<file path="config.mk">
export PLATFORM = ihp-sg13g2
export DESIGN_NAME = sram_ctrl
export DESIGN_NICKNAME = d
export VERILOG_FILES = /design/src/rtl/sram_ctrl_pkg.sv /design/src/rtl/sram_ctrl.sv
export SDC_FILE = /design/constraint.sdc
export NUM_CORES = 1
export LEC_CHECK = 0
export ABC_AREA = 1
export BUFFER_PORTS_ARGS = -buffer_cell sg13g2_buf_2
export CORE_AREA = 24 24 122 96
export CTS_CLUSTER_DIAMETER = 80
export DETAILED_ROUTE_END_ITERATION = 10
export DIE_AREA = 0 0 146 120
export HOLD_SLACK_MARGIN = 0.02
export PLACE_DENSITY = 0.85
export SLEW_MARGIN = 20
export SYNTH_ARGS = -nofsm -noshare
export SYNTH_HDL_FRONTEND = slang
export SYNTH_SLANG_ARGS = --single-unit
</file>
<file path="constraint.sdc">
create_clock -name clk -period 1.5 [get_ports clk]
set_clock_uncertainty 0.2 [all_clocks]
set_input_delay 0.075 -clock clk [delete_from_list [all_inputs] [get_ports clk]]
set_output_delay 0.075 -clock clk [all_outputs]
set_load 0.02 [all_outputs]
</file>
<file path="src/rtl/sram_ctrl_pkg.sv">
// Shared types and default geometry for the clockport SRAM initiator.
package sram_ctrl_pkg;

    localparam int DEF_AW         = 16;
    localparam int DEF_DW         = 8;
    localparam int DEF_RD_WAIT    = 2;
    localparam int DEF_WR_WAIT    = 2;
    localparam int DEF_TURNAROUND = 1;

    typedef enum logic [2:0] {
        IDLE,
        SETUP,
        ACCESS,
        HOLD,
        TURN
    } state_t;

endpackage

</file>
<file path="src/rtl/sram_ctrl.sv">
// Single-beat request to asynchronous SRAM strobe sequencer with programmable
// wait states; every strobe toward the SRAM comes straight from a flop.
module sram_ctrl
    import sram_ctrl_pkg::*;
#(
    parameter int AW         = DEF_AW,
    parameter int DW         = DEF_DW,
    parameter int RD_WAIT    = DEF_RD_WAIT,
    parameter int WR_WAIT    = DEF_WR_WAIT,
    parameter int TURNAROUND = DEF_TURNAROUND
) (
    input  logic          clk,
    input  logic          rst_n,
    input  logic          req_valid,
    output logic          req_ready,
    input  logic          req_we,
    input  logic [AW-1:0] req_addr,
    input  logic [DW-1:0] req_wdata,
    output logic          rsp_rvalid,
    output logic [DW-1:0] rsp_rdata,
    output logic          rsp_wdone,
    output logic [AW-1:0] sram_a,
    output logic [DW-1:0] sram_d_out,
    output logic          sram_d_oe,
    input  logic [DW-1:0] sram_d_in,
    output logic          sram_cs_n,
    output logic          sram_we_n,
    output logic          sram_oe_n
);

    localparam int MAX_WAIT = (RD_WAIT > WR_WAIT) ? RD_WAIT : WR_WAIT;
    localparam int WCW      = $clog2(MAX_WAIT + 1);
    localparam int TCW      = (TURNAROUND > 0) ? $clog2(TURNAROUND + 1) : 1;

    if (RD_WAIT < 1) begin : g_bad_rd_wait
        $error("sram_ctrl: RD_WAIT must be >= 1");
    end
    if (WR_WAIT < 1) begin : g_bad_wr_wait
        $error("sram_ctrl: WR_WAIT must be >= 1");
    end
    if (TURNAROUND < 0) begin : g_bad_turnaround
        $error("sram_ctrl: TURNAROUND must be >= 0");
    end

    state_t         state, state_d;
    logic [WCW-1:0] wait_cnt, wait_cnt_d;
    logic [TCW-1:0] turn_cnt, turn_cnt_d;
    logic           we_q, we_d;
    logic           accept;
    logic           in_cycle_d;

    assign req_ready = (state == IDLE);
    assign accept    = req_valid && req_ready;

    always_comb begin
        state_d    = state;
        wait_cnt_d = wait_cnt;
        turn_cnt_d = turn_cnt;
        we_d       = we_q;
        case (state)
            IDLE: begin
                if (accept) begin
                    state_d = SETUP;
                    we_d    = req_we;
                end
            end
            SETUP: begin
                state_d    = ACCESS;
                wait_cnt_d = we_q ? WCW'(WR_WAIT) : WCW'(RD_WAIT);
            end
            ACCESS: begin
                if (wait_cnt == WCW'(1)) begin
                    state_d = HOLD;
                end else begin
                    wait_cnt_d = wait_cnt - WCW'(1);
                end
            end
            HOLD: begin
                if (TURNAROUND > 0) begin
                    state_d    = TURN;
                    turn_cnt_d = TCW'(TURNAROUND);
                end else begin
                    state_d = IDLE;
                end
            end
            TURN: begin
                if (turn_cnt <= TCW'(1)) begin
                    state_d = IDLE;
                end else begin
                    turn_cnt_d = turn_cnt - TCW'(1);
                end
            end
            default: state_d = IDLE;
        endcase
        in_cycle_d = state_d inside {SETUP, ACCESS, HOLD};
    end

    always_ff @(posedge clk or negedge rst_n) begin
        if (!rst_n) begin
            state    <= IDLE;
            wait_cnt <= '0;
            turn_cnt <= '0;
            we_q     <= 1'b0;
        end else begin
            state    <= state_d;
            wait_cnt <= wait_cnt_d;
            turn_cnt <= turn_cnt_d;
            we_q     <= we_d;
        end
    end

    // Strobes are registered from the next state so they switch cleanly on
    // the same edge as the state they belong to.
    always_ff @(posedge clk or negedge rst_n) begin
        if (!rst_n) begin
            sram_a     <= '0;
            sram_d_out <= '0;
            sram_d_oe  <= 1'b0;
            sram_cs_n  <= 1'b1;
            sram_we_n  <= 1'b1;
            sram_oe_n  <= 1'b1;
            rsp_rvalid <= 1'b0;
            rsp_wdone  <= 1'b0;
            rsp_rdata  <= '0;
        end else begin
            if (accept) begin
                sram_a <= req_addr;
                if (req_we) begin
                    sram_d_out <= req_wdata;
                end
            end
            sram_cs_n  <= !in_cycle_d;
            sram_we_n  <= !((state_d == ACCESS) && we_d);
            sram_oe_n  <= !((state_d == ACCESS) && !we_d);
            sram_d_oe  <= in_cycle_d && we_d;
            rsp_rvalid <= (state_d == HOLD) && !we_d;
            rsp_wdone  <= (state_d == HOLD) && we_d;
            if ((state == ACCESS) && !we_q && (wait_cnt == WCW'(1))) begin
                rsp_rdata <= sram_d_in;
            end
        end
    end

endmodule

</file>
==> PnR_summary.wiki, run 1 <==
{| class="wikitable"
! Metric !! Value
|-
| Run status || complete, no violations
|-
| Startpoint type of the worst setup path || register
|-
| Crit path required time || 1.41 ns
|-
| Post-route fraction of the period consumed by the critical path || 0.848
|-
| Top-level port count || 75
|-
| Routability congestion estimate || 0.586
|-
| Crit path from || state[2]
|-
| Net count, final || 300
|-
| Final hold vios || 0
|-
| Flip-flop and latch count after synthesis || 44
|-
| Worst slew margin || 0.901
|-
| Total CTS buffers || 9
|-
| Count of TritonRoute iterations in the first routing pass || 4
|-
| Measured slew at the worst slew-check pin || 0.248 ns
|-
| Number of vias per cell || 5.14
|-
| Worst min-delay path startpoint || req_we
|-
| DIE AREA || 17500 um2
|-
| Worst Hold Endpoint || we_q
|-
| Pins over their fanout limit || 0
|-
| Netlist area before placement || 3140 um2
|-
| Floorplan Core Area || 6660 um2
|-
| Number of antenna violations at the first check in global routing || 0
|-
| Clock-pin slew on the worst setup and hold paths || 0.04 ns
|-
| Clock tree from TritonCTS || done
|-
| GRT Resource Usage Total || 0.0586
|-
| Later-pin clock latency in the skew report || 0.22 ns
|-
| # Post-CTS Setup Buffers || 0
|-
| Most used cell, CP || nand2_1
|-
| Number of H-tree levels || 3
|-
| Drc violations || 0
|-
| DP Wirelength || 5280 um
|-
| Worst R2R Setup Slack || 0.23 ns
|-
| CP arrival || 1.18 ns
|-
| Number of fill cells || 266
|-
| Final instance area || 4580 um2
|-
| R2r startpoint || state[2]
|-
| VDD IR max || 5.72 mV
|-
| Post-Route Setup TNS || 0 ns
|-
| Critical path class || reg -> reg
|-
| Global-route wire length before repair || 10800 um
|-
| Cells on Worst Hold Path || 4
|-
| Maximum number of pins on one net before global-route repair || 9
|-
| Warnings, synthesis || 1
|-
| Initial DRC Count || 52
|-
| # port buffers || 74
|-
| Post-synthesis to final-layout area growth || 45.7%
|-
| Via Count || 1366
|-
| Fraction of final layout cells with drive strength greater than 1 || 0.331
|-
| Hold WS || 0.0961 ns
|-
| Length in cells of the worst reg-to-reg path || 7
|-
| N_diodes || 0
|-
| Largest delay contributor family on the critical path || simple AND/OR/NAND/NOR gates
|-
| Max-cap violations || 0
|-
| Cell count after synthesis || 134
|-
| Number of tapcells || 0
|-
| Row cnt || 18
|-
| Category of the worst setup path capture point || register
|-
| Worst hold path type || in -> reg
|-
| Maximum clock frequency || 0.786 GHz
|-
| Wirelength, routed || 7160 um
|-
| Buffers plus inverters on the worst setup path || 1
|-
| Max Transition Viols Final || 0
|-
| Net count of the mapped netlist || 170
|-
| Width of the chip || 146 um
|-
| Post-detailed-placement cell area || 3870 um2
|-
| Average instance area after synthesis || 23.5 um2
|-
| Cell at the slowest stage of the critical path || nand3_1
|-
| Drt wl/cell || 26.9 um
|-
| Leakage power || 177 nW
|-
| # setup viols final || 0
|-
| Final min period || 1.27 ns
|-
| CTS root buf || buf_4
|-
| Antenna viol nets, final || 0
|-
| Setup repair after global routing missed its margin || no
|-
| Final setup slack of the worst path || 0.229 ns
|-
| Sinks on the clock net || 44
|-
| Total power density per cell area || 946 nW/um2
|-
| Seq/Total Area, Yosys || 0.686
|-
| Reg-to-reg critical path endpoint || rsp_rdata[7]
|-
| Delay of the slowest cell on the worst path || 0.25 ns
|-
| Worst-case setup slack after placement || 0.220 ns
|-
| Vias in the first global route || 1564
|-
| Unique masters post-synth || 15
|-
| Maximum fanout along the worst path || 6
|-
| Clock buffer depth || 2
|-
| Overflow left after global routing || 0
|-
| Cell breakdown of the critical path || nor2_2, nand2_1, nor2_1, nand3_1, buf_1, nand2_1, nand2_1
|-
| Overall die height || 120 um
|-
| Initial cell density of the core || 0.472
|}
-- sequential cells by signal, summed over array words and instances (netlist names), 2 cells and up --
name,cells
wait_cnt,2
rsp_rdata,8
state,3
sram_a,16
sram_d_out,8
-- layer usage --
metal,part of all wire,vias to the layer above,track usage,wire length (um)
Metal3,0.51,12,0.106,3680
Metal4,0.0080,0,0,57
Metal2,0.48,612,0.131,3430
Metal5,0,-,0,0
Metal1,-,742,-,-
-- synthesized netlist by cell type --
library cell | number | area, um2
buf_2 | 3 | 27.2
nand4_1 | 9 | 98.0
buf_4 | 3 | 43.5
dfrbpq_1 | 44 | 2160
nand2_1 | 24 | 174
inv_1 | 10 | 54.4
nor2_2 | 2 | 21.8
mux2_1 | 24 | 435
nor2_1 | 5 | 36.3
nand3_1 | 2 | 18.1
a21oi_1 | 2 | 18.1
nand3b_1 | 1 | 12.7
nor2b_1 | 2 | 18.1
nand2_2 | 1 | 10.9
nor3_1 | 2 | 18.1
-- worst max-delay path by stage --
stage / slack (ns) / end / cells after the start
6_report: 0.23 / rsp_rdata[7] / 7
5_1_grt: 0.06 / rsp_rdata[7] / 7
4_1_cts: 0.21 / rsp_rdata[7] / 7
3_5_place_dp: 0.22 / rsp_rdata[7] / 7
3_3_place_gp: 0.25 / wait_cnt[0] / 7
2_1_floorplan: 0.41 / rsp_rdata[0] / 8
-- report_power, final --
group,internal [mW],switching (mW)
clock,0.228,0.244
sequential,2.32,0.178
combinational,0.645,0.717
total,3.19,1.14
-- cell usage in the layout, fill, tap and decap left out --
cell and n:
nor2_1 5, nand3b_1 1, nand3_1 2, dlygate4sd3_1 34, mux2_1 24, buf_1 15
dfrbpq_1 44, nor2b_1 2, nand2_1 24, buf_4 9, nor2_2 2, nand4_1 9
nor3_1 2, a21oi_1 2, inv_1 14, nand2_2 1, buf_2 76
-- cells by family (layout without fill, tap and decap cells) --
group           Yosys count  count (layout)  share of synthesized area
flops                    44              44                      0.686
buf+inv                  16             148                     0.0398
compound gates            2               2                    0.00577
mux                      24              24                      0.139
simple gates             48              48                      0.130
-- metrics by stage --
step	total power, mW	std cells	utilization
after floorplan	3.27	134	-
after global routing	4.57	266	0.687
after detailed placement	3.84	219	0.581
final	4.33	266	0.687
after global placement	3.81	219	0.581
after CTS	4.37	266	0.687
-- area by class of cell --
type                       count  area [um2]  share of cell area
clock buffer                   9         131              0.0285
clock inverter                 4        21.8             0.00476
inverter                      10        54.4              0.0119
multi-input combinational     74         862               0.188
sequential                    44        2160               0.471
timing repair buffer         125        1350               0.296
-- timing repair --
action	CTS	global route
gates resized for setup	0	0
hold buffers	34	0
endpoints found under the hold margin	43	0
-- tightest hold or removal path, cell delays in order --
cell     delay [ns]
buf_2          0.06
nand4_1        0.06
buf_1          0.16
nand2_1        0.11
Power figures use the tool's default switching activity.
==> run 2: changes to the inputs <==
Settings changed: CORE_AREA 24 24 122 96 to 24 24 127 99, DIE_AREA 0 0 146 120 to 0 0 151 123, PLACE_DENSITY 0.85 to 0.82.
Clock period 1.5 ns to 1.05 ns, I/O delays scaled along.
==> run 2 against run 1 <==
The flow now finishes with violations (hold timing, setup timing). Sequential power rose by 44%. Non-clock buffer count increased by 16. Final area grew 8.3%. Critical endpoint is now rsp_rdata[6]. Highest routed layer unchanged.
==> PnR_summary.wiki, run 2 (same netlist as run 1, synthesis figures left out) <==
{| class="wikitable"
! Metric !! Value
|-
| Run status || finished with violations
|-
| Violations in the final reports || hold timing, setup timing
|-
| Post-synthesis to final-layout area growth || 57.7%
|-
| Width of the chip || 151 um
|-
| Sinks on the clock net || 44
|-
| Most common cell after layout, fill and taps aside || buf_2
|-
| Initial DRC Count || 72
|-
| Post-Route Setup TNS || -2.62 ns
|-
| Worst hold path type || in -> reg
|-
| Antenna viol nets, final || 0
|-
| Number of fill cells || 319
|-
| Max-cap violations || 0
|-
| Number of antenna violations at the first check in global routing || 0
|-
| DIE AREA || 18600 um2
|-
| Drt wl/cell || 28.8 um
|-
| Fraction of final layout cells with drive strength greater than 1 || 0.442
|-
| # port buffers || 74
|-
| Row cnt || 19
|-
| Worst slew margin || 0.918
|-
| Wire length on Metal4 || 58 um
|-
| Maximum fanout along the worst path || 5
|-
| Max Transition Viols Final || 0
|-
| Total power density per cell area || 1360 nW/um2
|-
| Cell breakdown of the critical path || nor2_2, nand3_1, nand2_2, nand3_1, buf_2, nand2_1, nand2_1
|-
| CTS root buf || buf_4
|-
| Maximum clock frequency || 0.845 GHz
|-
| Top Registers || sram_a x16, rsp_rdata x8, sram_d_out x8
|-
| Count of TritonRoute iterations in the first routing pass || 4
|-
| Wire length the detailed router placed on Metal2 || 4570 um
|-
| Total CTS buffers || 9
|-
| Clock buffer depth || 2
|-
| Maximum number of pins on one net before global-route repair || 9
|-
| Via Count || 1465
|-
| Clock tree from TritonCTS || done
|-
| Largest delay contributor family on the critical path || simple AND/OR/NAND/NOR gates
|-
| Top reg by flops || sram_a
|-
| Flip-flop count of the largest register after layout || 16
|-
| GRT Resource Usage Total || 0.0598
|-
| Number of H-tree levels || 3
|-
| Worst-case setup slack after placement || -0.106 ns
|-
| Commonest cells after routing, fill and taps aside || buf_2 (81), dfrbpq_1 (41), dlygate4sd3_1 (33)
|-
| CP arrival || 1.09 ns
|-
| Critical path class || reg -> reg
|-
| Wirelength, routed || 8200 um
|-
| Clock-pin slew on the worst setup and hold paths || 0.05 ns
|-
| Overall die height || 123 um
|-
| R2r startpoint || state[1]
|-
| Setup repair after global routing missed its margin || yes
|-
| VDD IR max || 14.7 mV
|-
| Measured slew at the worst slew-check pin || 0.206 ns
|-
| Number of tapcells || 0
|-
| Crit path from || state[1]
|-
| Final setup slack of the worst path || -0.134 ns
|-
| Category of the worst setup path capture point || register
|-
| Vias in the first global route || 1625
|-
| Number of hold buffers added after cts || 33
|-
| Hold WS || -0.0193 ns
|-
| Final instance area || 4960 um2
|-
| N_diodes || 0
|-
| Startpoint type of the worst setup path || register
|-
| # setup viols final || 34
|-
| Buffers plus inverters on the worst setup path || 1
|-
| Number of vias per cell || 5.14
|-
| Worst min-delay path startpoint || req_valid
|-
| Initial cell density of the core || 0.426
|-
| Top-level port count || 75
|-
| Post-detailed-placement cell area || 4010 um2
|-
| Floorplan Core Area || 7380 um2
|-
| Leakage power || 201 nW
|-
| Overflow left after global routing || 0
|-
| Crit path required time || 0.96 ns
|-
| Final min period || 1.18 ns
|-
| Later-pin clock latency in the skew report || 0.22 ns
|-
| DP Wirelength || 5630 um
|-
| Post-route fraction of the period consumed by the critical path || 1.13
|-
| Pins over their fanout limit || 0
|-
| Wire length on Metal3 || 3580 um
|-
| Final hold vios || 2
|-
| Drc violations || 0
|-
| Delay of the slowest cell on the worst path || 0.20 ns
|-
| Cell at the slowest stage of the critical path || dfrbpq_2
|-
| Routability congestion estimate || 0.545
|-
| Net count, final || 316
|-
| Global-route wire length before repair || 11900 um
|}
## run 2: per-stage QoR
step	std cells	power [mW]	util
detailed placement	230	5.63	0.543
global route	285	7.08	0.672
floorplan	134	4.68	-
CTS	281	6.52	0.649
global placement	230	5.57	0.543
finish	285	6.74	0.672
## run 2: power by group
group | switching (mW) | internal (mW) | total, mW
Sequential | 0.264 | 3.32 | 3.59
Clock | 0.362 | 0.358 | 0.720
Combinational | 1.23 | 1.19 | 2.43
## run 2: path summary, 6_finish.rpt
path / to / slack, ns / depth (start not counted)
worst max-delay path: rsp_rdata[6] / -0.13 / 7
worst min-delay path: sram_oe_n / -0.02 / 5
worst max register to register: rsp_rdata[6] / -0.13 / 7
worst min register to register: rsp_rdata[7] / 0.10 / 2
max in group asynchronous: sram_d_out[4] / 0.13 / 3
min in group asynchronous: rsp_rdata[1] / 0.24 / 2
## run 2: final cells by class
class / instances / area, um2 / share of cell area
clock buffers: 12 / 152 / 0.0307
clock inverters: 4 / 21.8 / 0.00439
flip-flops and latches: 44 / 2160 / 0.436
inverters: 10 / 67.1 / 0.0135
repair buffers: 141 / 1610 / 0.325
multi-input cells: 74 / 942 / 0.190
## run 2: timing repair
| item | 4_1_cts | 5_1_grt |
|---|---|---|
| endpoints found under the hold margin | 40 | 2 |
| setup buffers | 2 | 5 |
| pin swaps | 8 | 6 |
| endpoints found under the setup margin | 36 | 41 |
| gates resized for setup | 14 | 22 |
## run 2: metal layers
layer | vias to the layer above | part of all wire | global-route usage
Metal1 | 782 | - | -
Metal2 | 664 | 0.56 | 0.148
Metal3 | 19 | 0.44 | 0.0956
Metal4 | 0 | 0.0071 | 0
Metal5 | - | 0 | 0
## run 2: worst reg2reg max path: stages, from the launching register on
cell	delay, ns
dfrbpq_2	0.20
nor2_2	0.08
nand3_1	0.15
nand2_2	0.08
nand3_1	0.13
buf_2	0.13
nand2_1	0.04
nand2_1	0.06
==> run 3: changes to the inputs <==
Settings changed: CORE_AREA 24 24 127 99 to 24 24 122 96, DIE_AREA 0 0 151 123 to 0 0 146 120, PLACE_DENSITY 0.82 to 0.85.
Clock period 1.05 ns to 1.1 ns, I/O delays scaled along.
==> run 3 against run 2 <==
The flow now finishes without violations. Critical path depth fell by 1. Critical path type unchanged. Non-clock buffer count is 2 lower. Hold slack gained 0.11 ns. Worst setup slack better by 0.14 ns. First-iteration DRC count is 15% lower. Final area is 3.3% lower. Via count shrank 3.2%. Sequential share of layout area rose by 1.5 points.
==> PnR_summary.wiki, run 3 (same netlist as run 1, synthesis figures left out) <==
{| class="wikitable"
! Metric !! Value
|-
| Number of tapcells || 0
|-
| Number of vias per cell || 5.06
|-
| Width of the chip || 146 um
|-
| Via Count || 1418
|-
| Vias in the first global route || 1583
|-
| Category of the worst setup path capture point || register
|-
| Top Registers || sram_a x16, rsp_rdata x8, sram_d_out x8
|-
| Hold WS || 0.0951 ns
|-
| Post-synthesis to final-layout area growth || 52.6%
|-
| Number of H-tree levels || 3
|-
| Setup repair after global routing missed its margin || yes
|-
| Overflow left after global routing || 0
|-
| Maximum clock frequency || 0.918 GHz
|-
| Crit path required time || 1.01 ns
|-
| Final min period || 1.09 ns
|-
| Drc violations || 0
|-
| Run status || complete, no violations
|-
| Pins over their fanout limit || 0
|-
| Initial cell density of the core || 0.472
|-
| Fraction of final layout cells with drive strength greater than 1 || 0.386
|-
| Number of antenna violations at the first check in global routing || 0
|-
| Critical path class || reg -> reg
|-
| Clock-pin slew on the worst setup and hold paths || 0.04 ns
|-
| Final hold vios || 0
|-
| Sinks on the clock net || 44
|-
| Worst hold path type || reg -> reg
|-
| Length in cells of the worst reg-to-reg path || 6
|-
| CTS root buf || buf_4
|-
| Startpoint type of the worst setup path || register
|-
| Max Transition Viols Final || 0
|-
| CP arrival || 1.00 ns
|-
| Net count, final || 314
|-
| DIE AREA || 17500 um2
|-
| # port buffers || 74
|-
| Global-route wire length before repair || 11400 um
|-
| Initial DRC Count || 61
|-
| Top-level port count || 75
|-
| Clock tree from TritonCTS || done
|-
| Leakage power || 162 nW
|-
| Maximum number of pins on one net before global-route repair || 9
|-
| Total power density per cell area || 1280 nW/um2
|-
| Commonest cells after routing, fill and taps aside || buf_2 (77), dfrbpq_1 (41), dlygate4sd3_1 (35)
|-
| Later-pin clock latency in the skew report || 0.23 ns
|-
| Row cnt || 18
|-
| Floorplan Core Area || 6660 um2
|-
| Worst slew margin || 0.922
|-
| Wirelength, routed || 7560 um
|-
| Fin util || 0.720
|-
| VDD IR max || 13.7 mV
|-
| Top layer in use || Metal4
|-
| Wire length on Metal4 || 155 um
|-
| Top reg by flops || sram_a
|-
| Maximum fanout along the worst path || 4
|-
| Cells on Worst Hold Path || 2
|-
| GRT Resource Usage Total || 0.0624
|-
| Post-route fraction of the period consumed by the critical path || 0.990
|-
| Overall die height || 120 um
|-
| Antenna viol nets, final || 0
|-
| Measured slew at the worst slew-check pin || 0.195 ns
|-
| Routability congestion estimate || 0.595
|-
| N_diodes || 0
|-
| Max-cap violations || 0
|-
| Most common cell after layout, fill and taps aside || buf_2
|-
| Clock buffer depth || 2
|-
| Drt wl/cell || 27.0 um
|-
| Flip-flop count of the largest register after layout || 16
|-
| Total CTS buffers || 9
|-
| # setup viols final || 0
|-
| Wire length the detailed router placed on Metal2 || 3680 um
|-
| Wire length on Metal3 || 3720 um
|-
| Count of TritonRoute iterations in the first routing pass || 4
|-
| DP Wirelength || 5350 um
|}
==> run 3: cell types whose count changed in the layout (fill, tap and decap cells not counted), sizes merged <==
cell | previous run | this run
dlygate4sd3 | 33 | 35
buf | 120 | 113
==> run 3: per-layer routing <==
layer / vias to the layer above / track usage
Metal4: 0 / 0
Metal3: 27 / 0.106
Metal5: - / 0
Metal1: 780 / -
Metal2: 611 / 0.149
==> run 3: area by class of cell <==
type | count | area, um2
Sequential cell | 44 | 2160
Fill cell | 278 | 1870
Timing Repair Buffer | 139 | 1530
Multi-Input combinational cell | 74 | 893
Clock buffer | 9 | 131
Inverter | 10 | 56.2
Clock inverter | 4 | 21.8
==> run 3: timing repair <==
| item | 4_1_cts | 5_1_grt |
|---|---|---|
| hold endpoints to repair | 39 | 0 |
| hold buffers | 35 | 0 |
| setup buffers | 0 | 2 |
| endpoints found under the setup margin | 27 | 39 |
| resized for setup | 8 | 14 |
| cloned | 0 | 0 |
| pin swaps | 2 | 4 |
==> run 3: worst paths after layout <==
path / start / to / slack (ns)
setup / recovery: state[0] / sram_d_oe / 0.01
hold / removal: rsp_rdata[2] / rsp_rdata[2] / 0.1
setup reg to reg: state[0] / sram_d_oe / 0.01
hold reg to reg: rsp_rdata[2] / rsp_rdata[2] / 0.1
max in group asynchronous: rst_n / rsp_rdata[7] / 0.20
min in group asynchronous: rst_n / rsp_rdata[5] / 0.23
==> run 3: critical path, cell delays in order (launching register included) <==
cell and delay (ns):
dfrbpq_2 0.20, nor2_2 0.08, nand3_1 0.13, buf_4 0.13, nor2b_2 0.09, buf_2 0.09
a21oi_2 0.05
==> run 3: metrics by stage <==
step	area (um2)	setup TNS (ns)	worst slack (ns)	cells	total power, mW
global route	4800	-0.769	-0.0536	280	6.50
floorplan	3140	0	0.00548	134	4.46
CTS	4720	0	0.000157	278	6.08
detailed placement	3970	-0.293	-0.0240	230	5.32
finish	4800	0	0.0107	280	6.16
global placement	3970	0	0.0161	230	5.28
==> run 3: power breakdown <==
group,switching (mW),internal (mW)
Combinational,1.06,1.04
Sequential,0.240,3.17
Clock,0.340,0.311
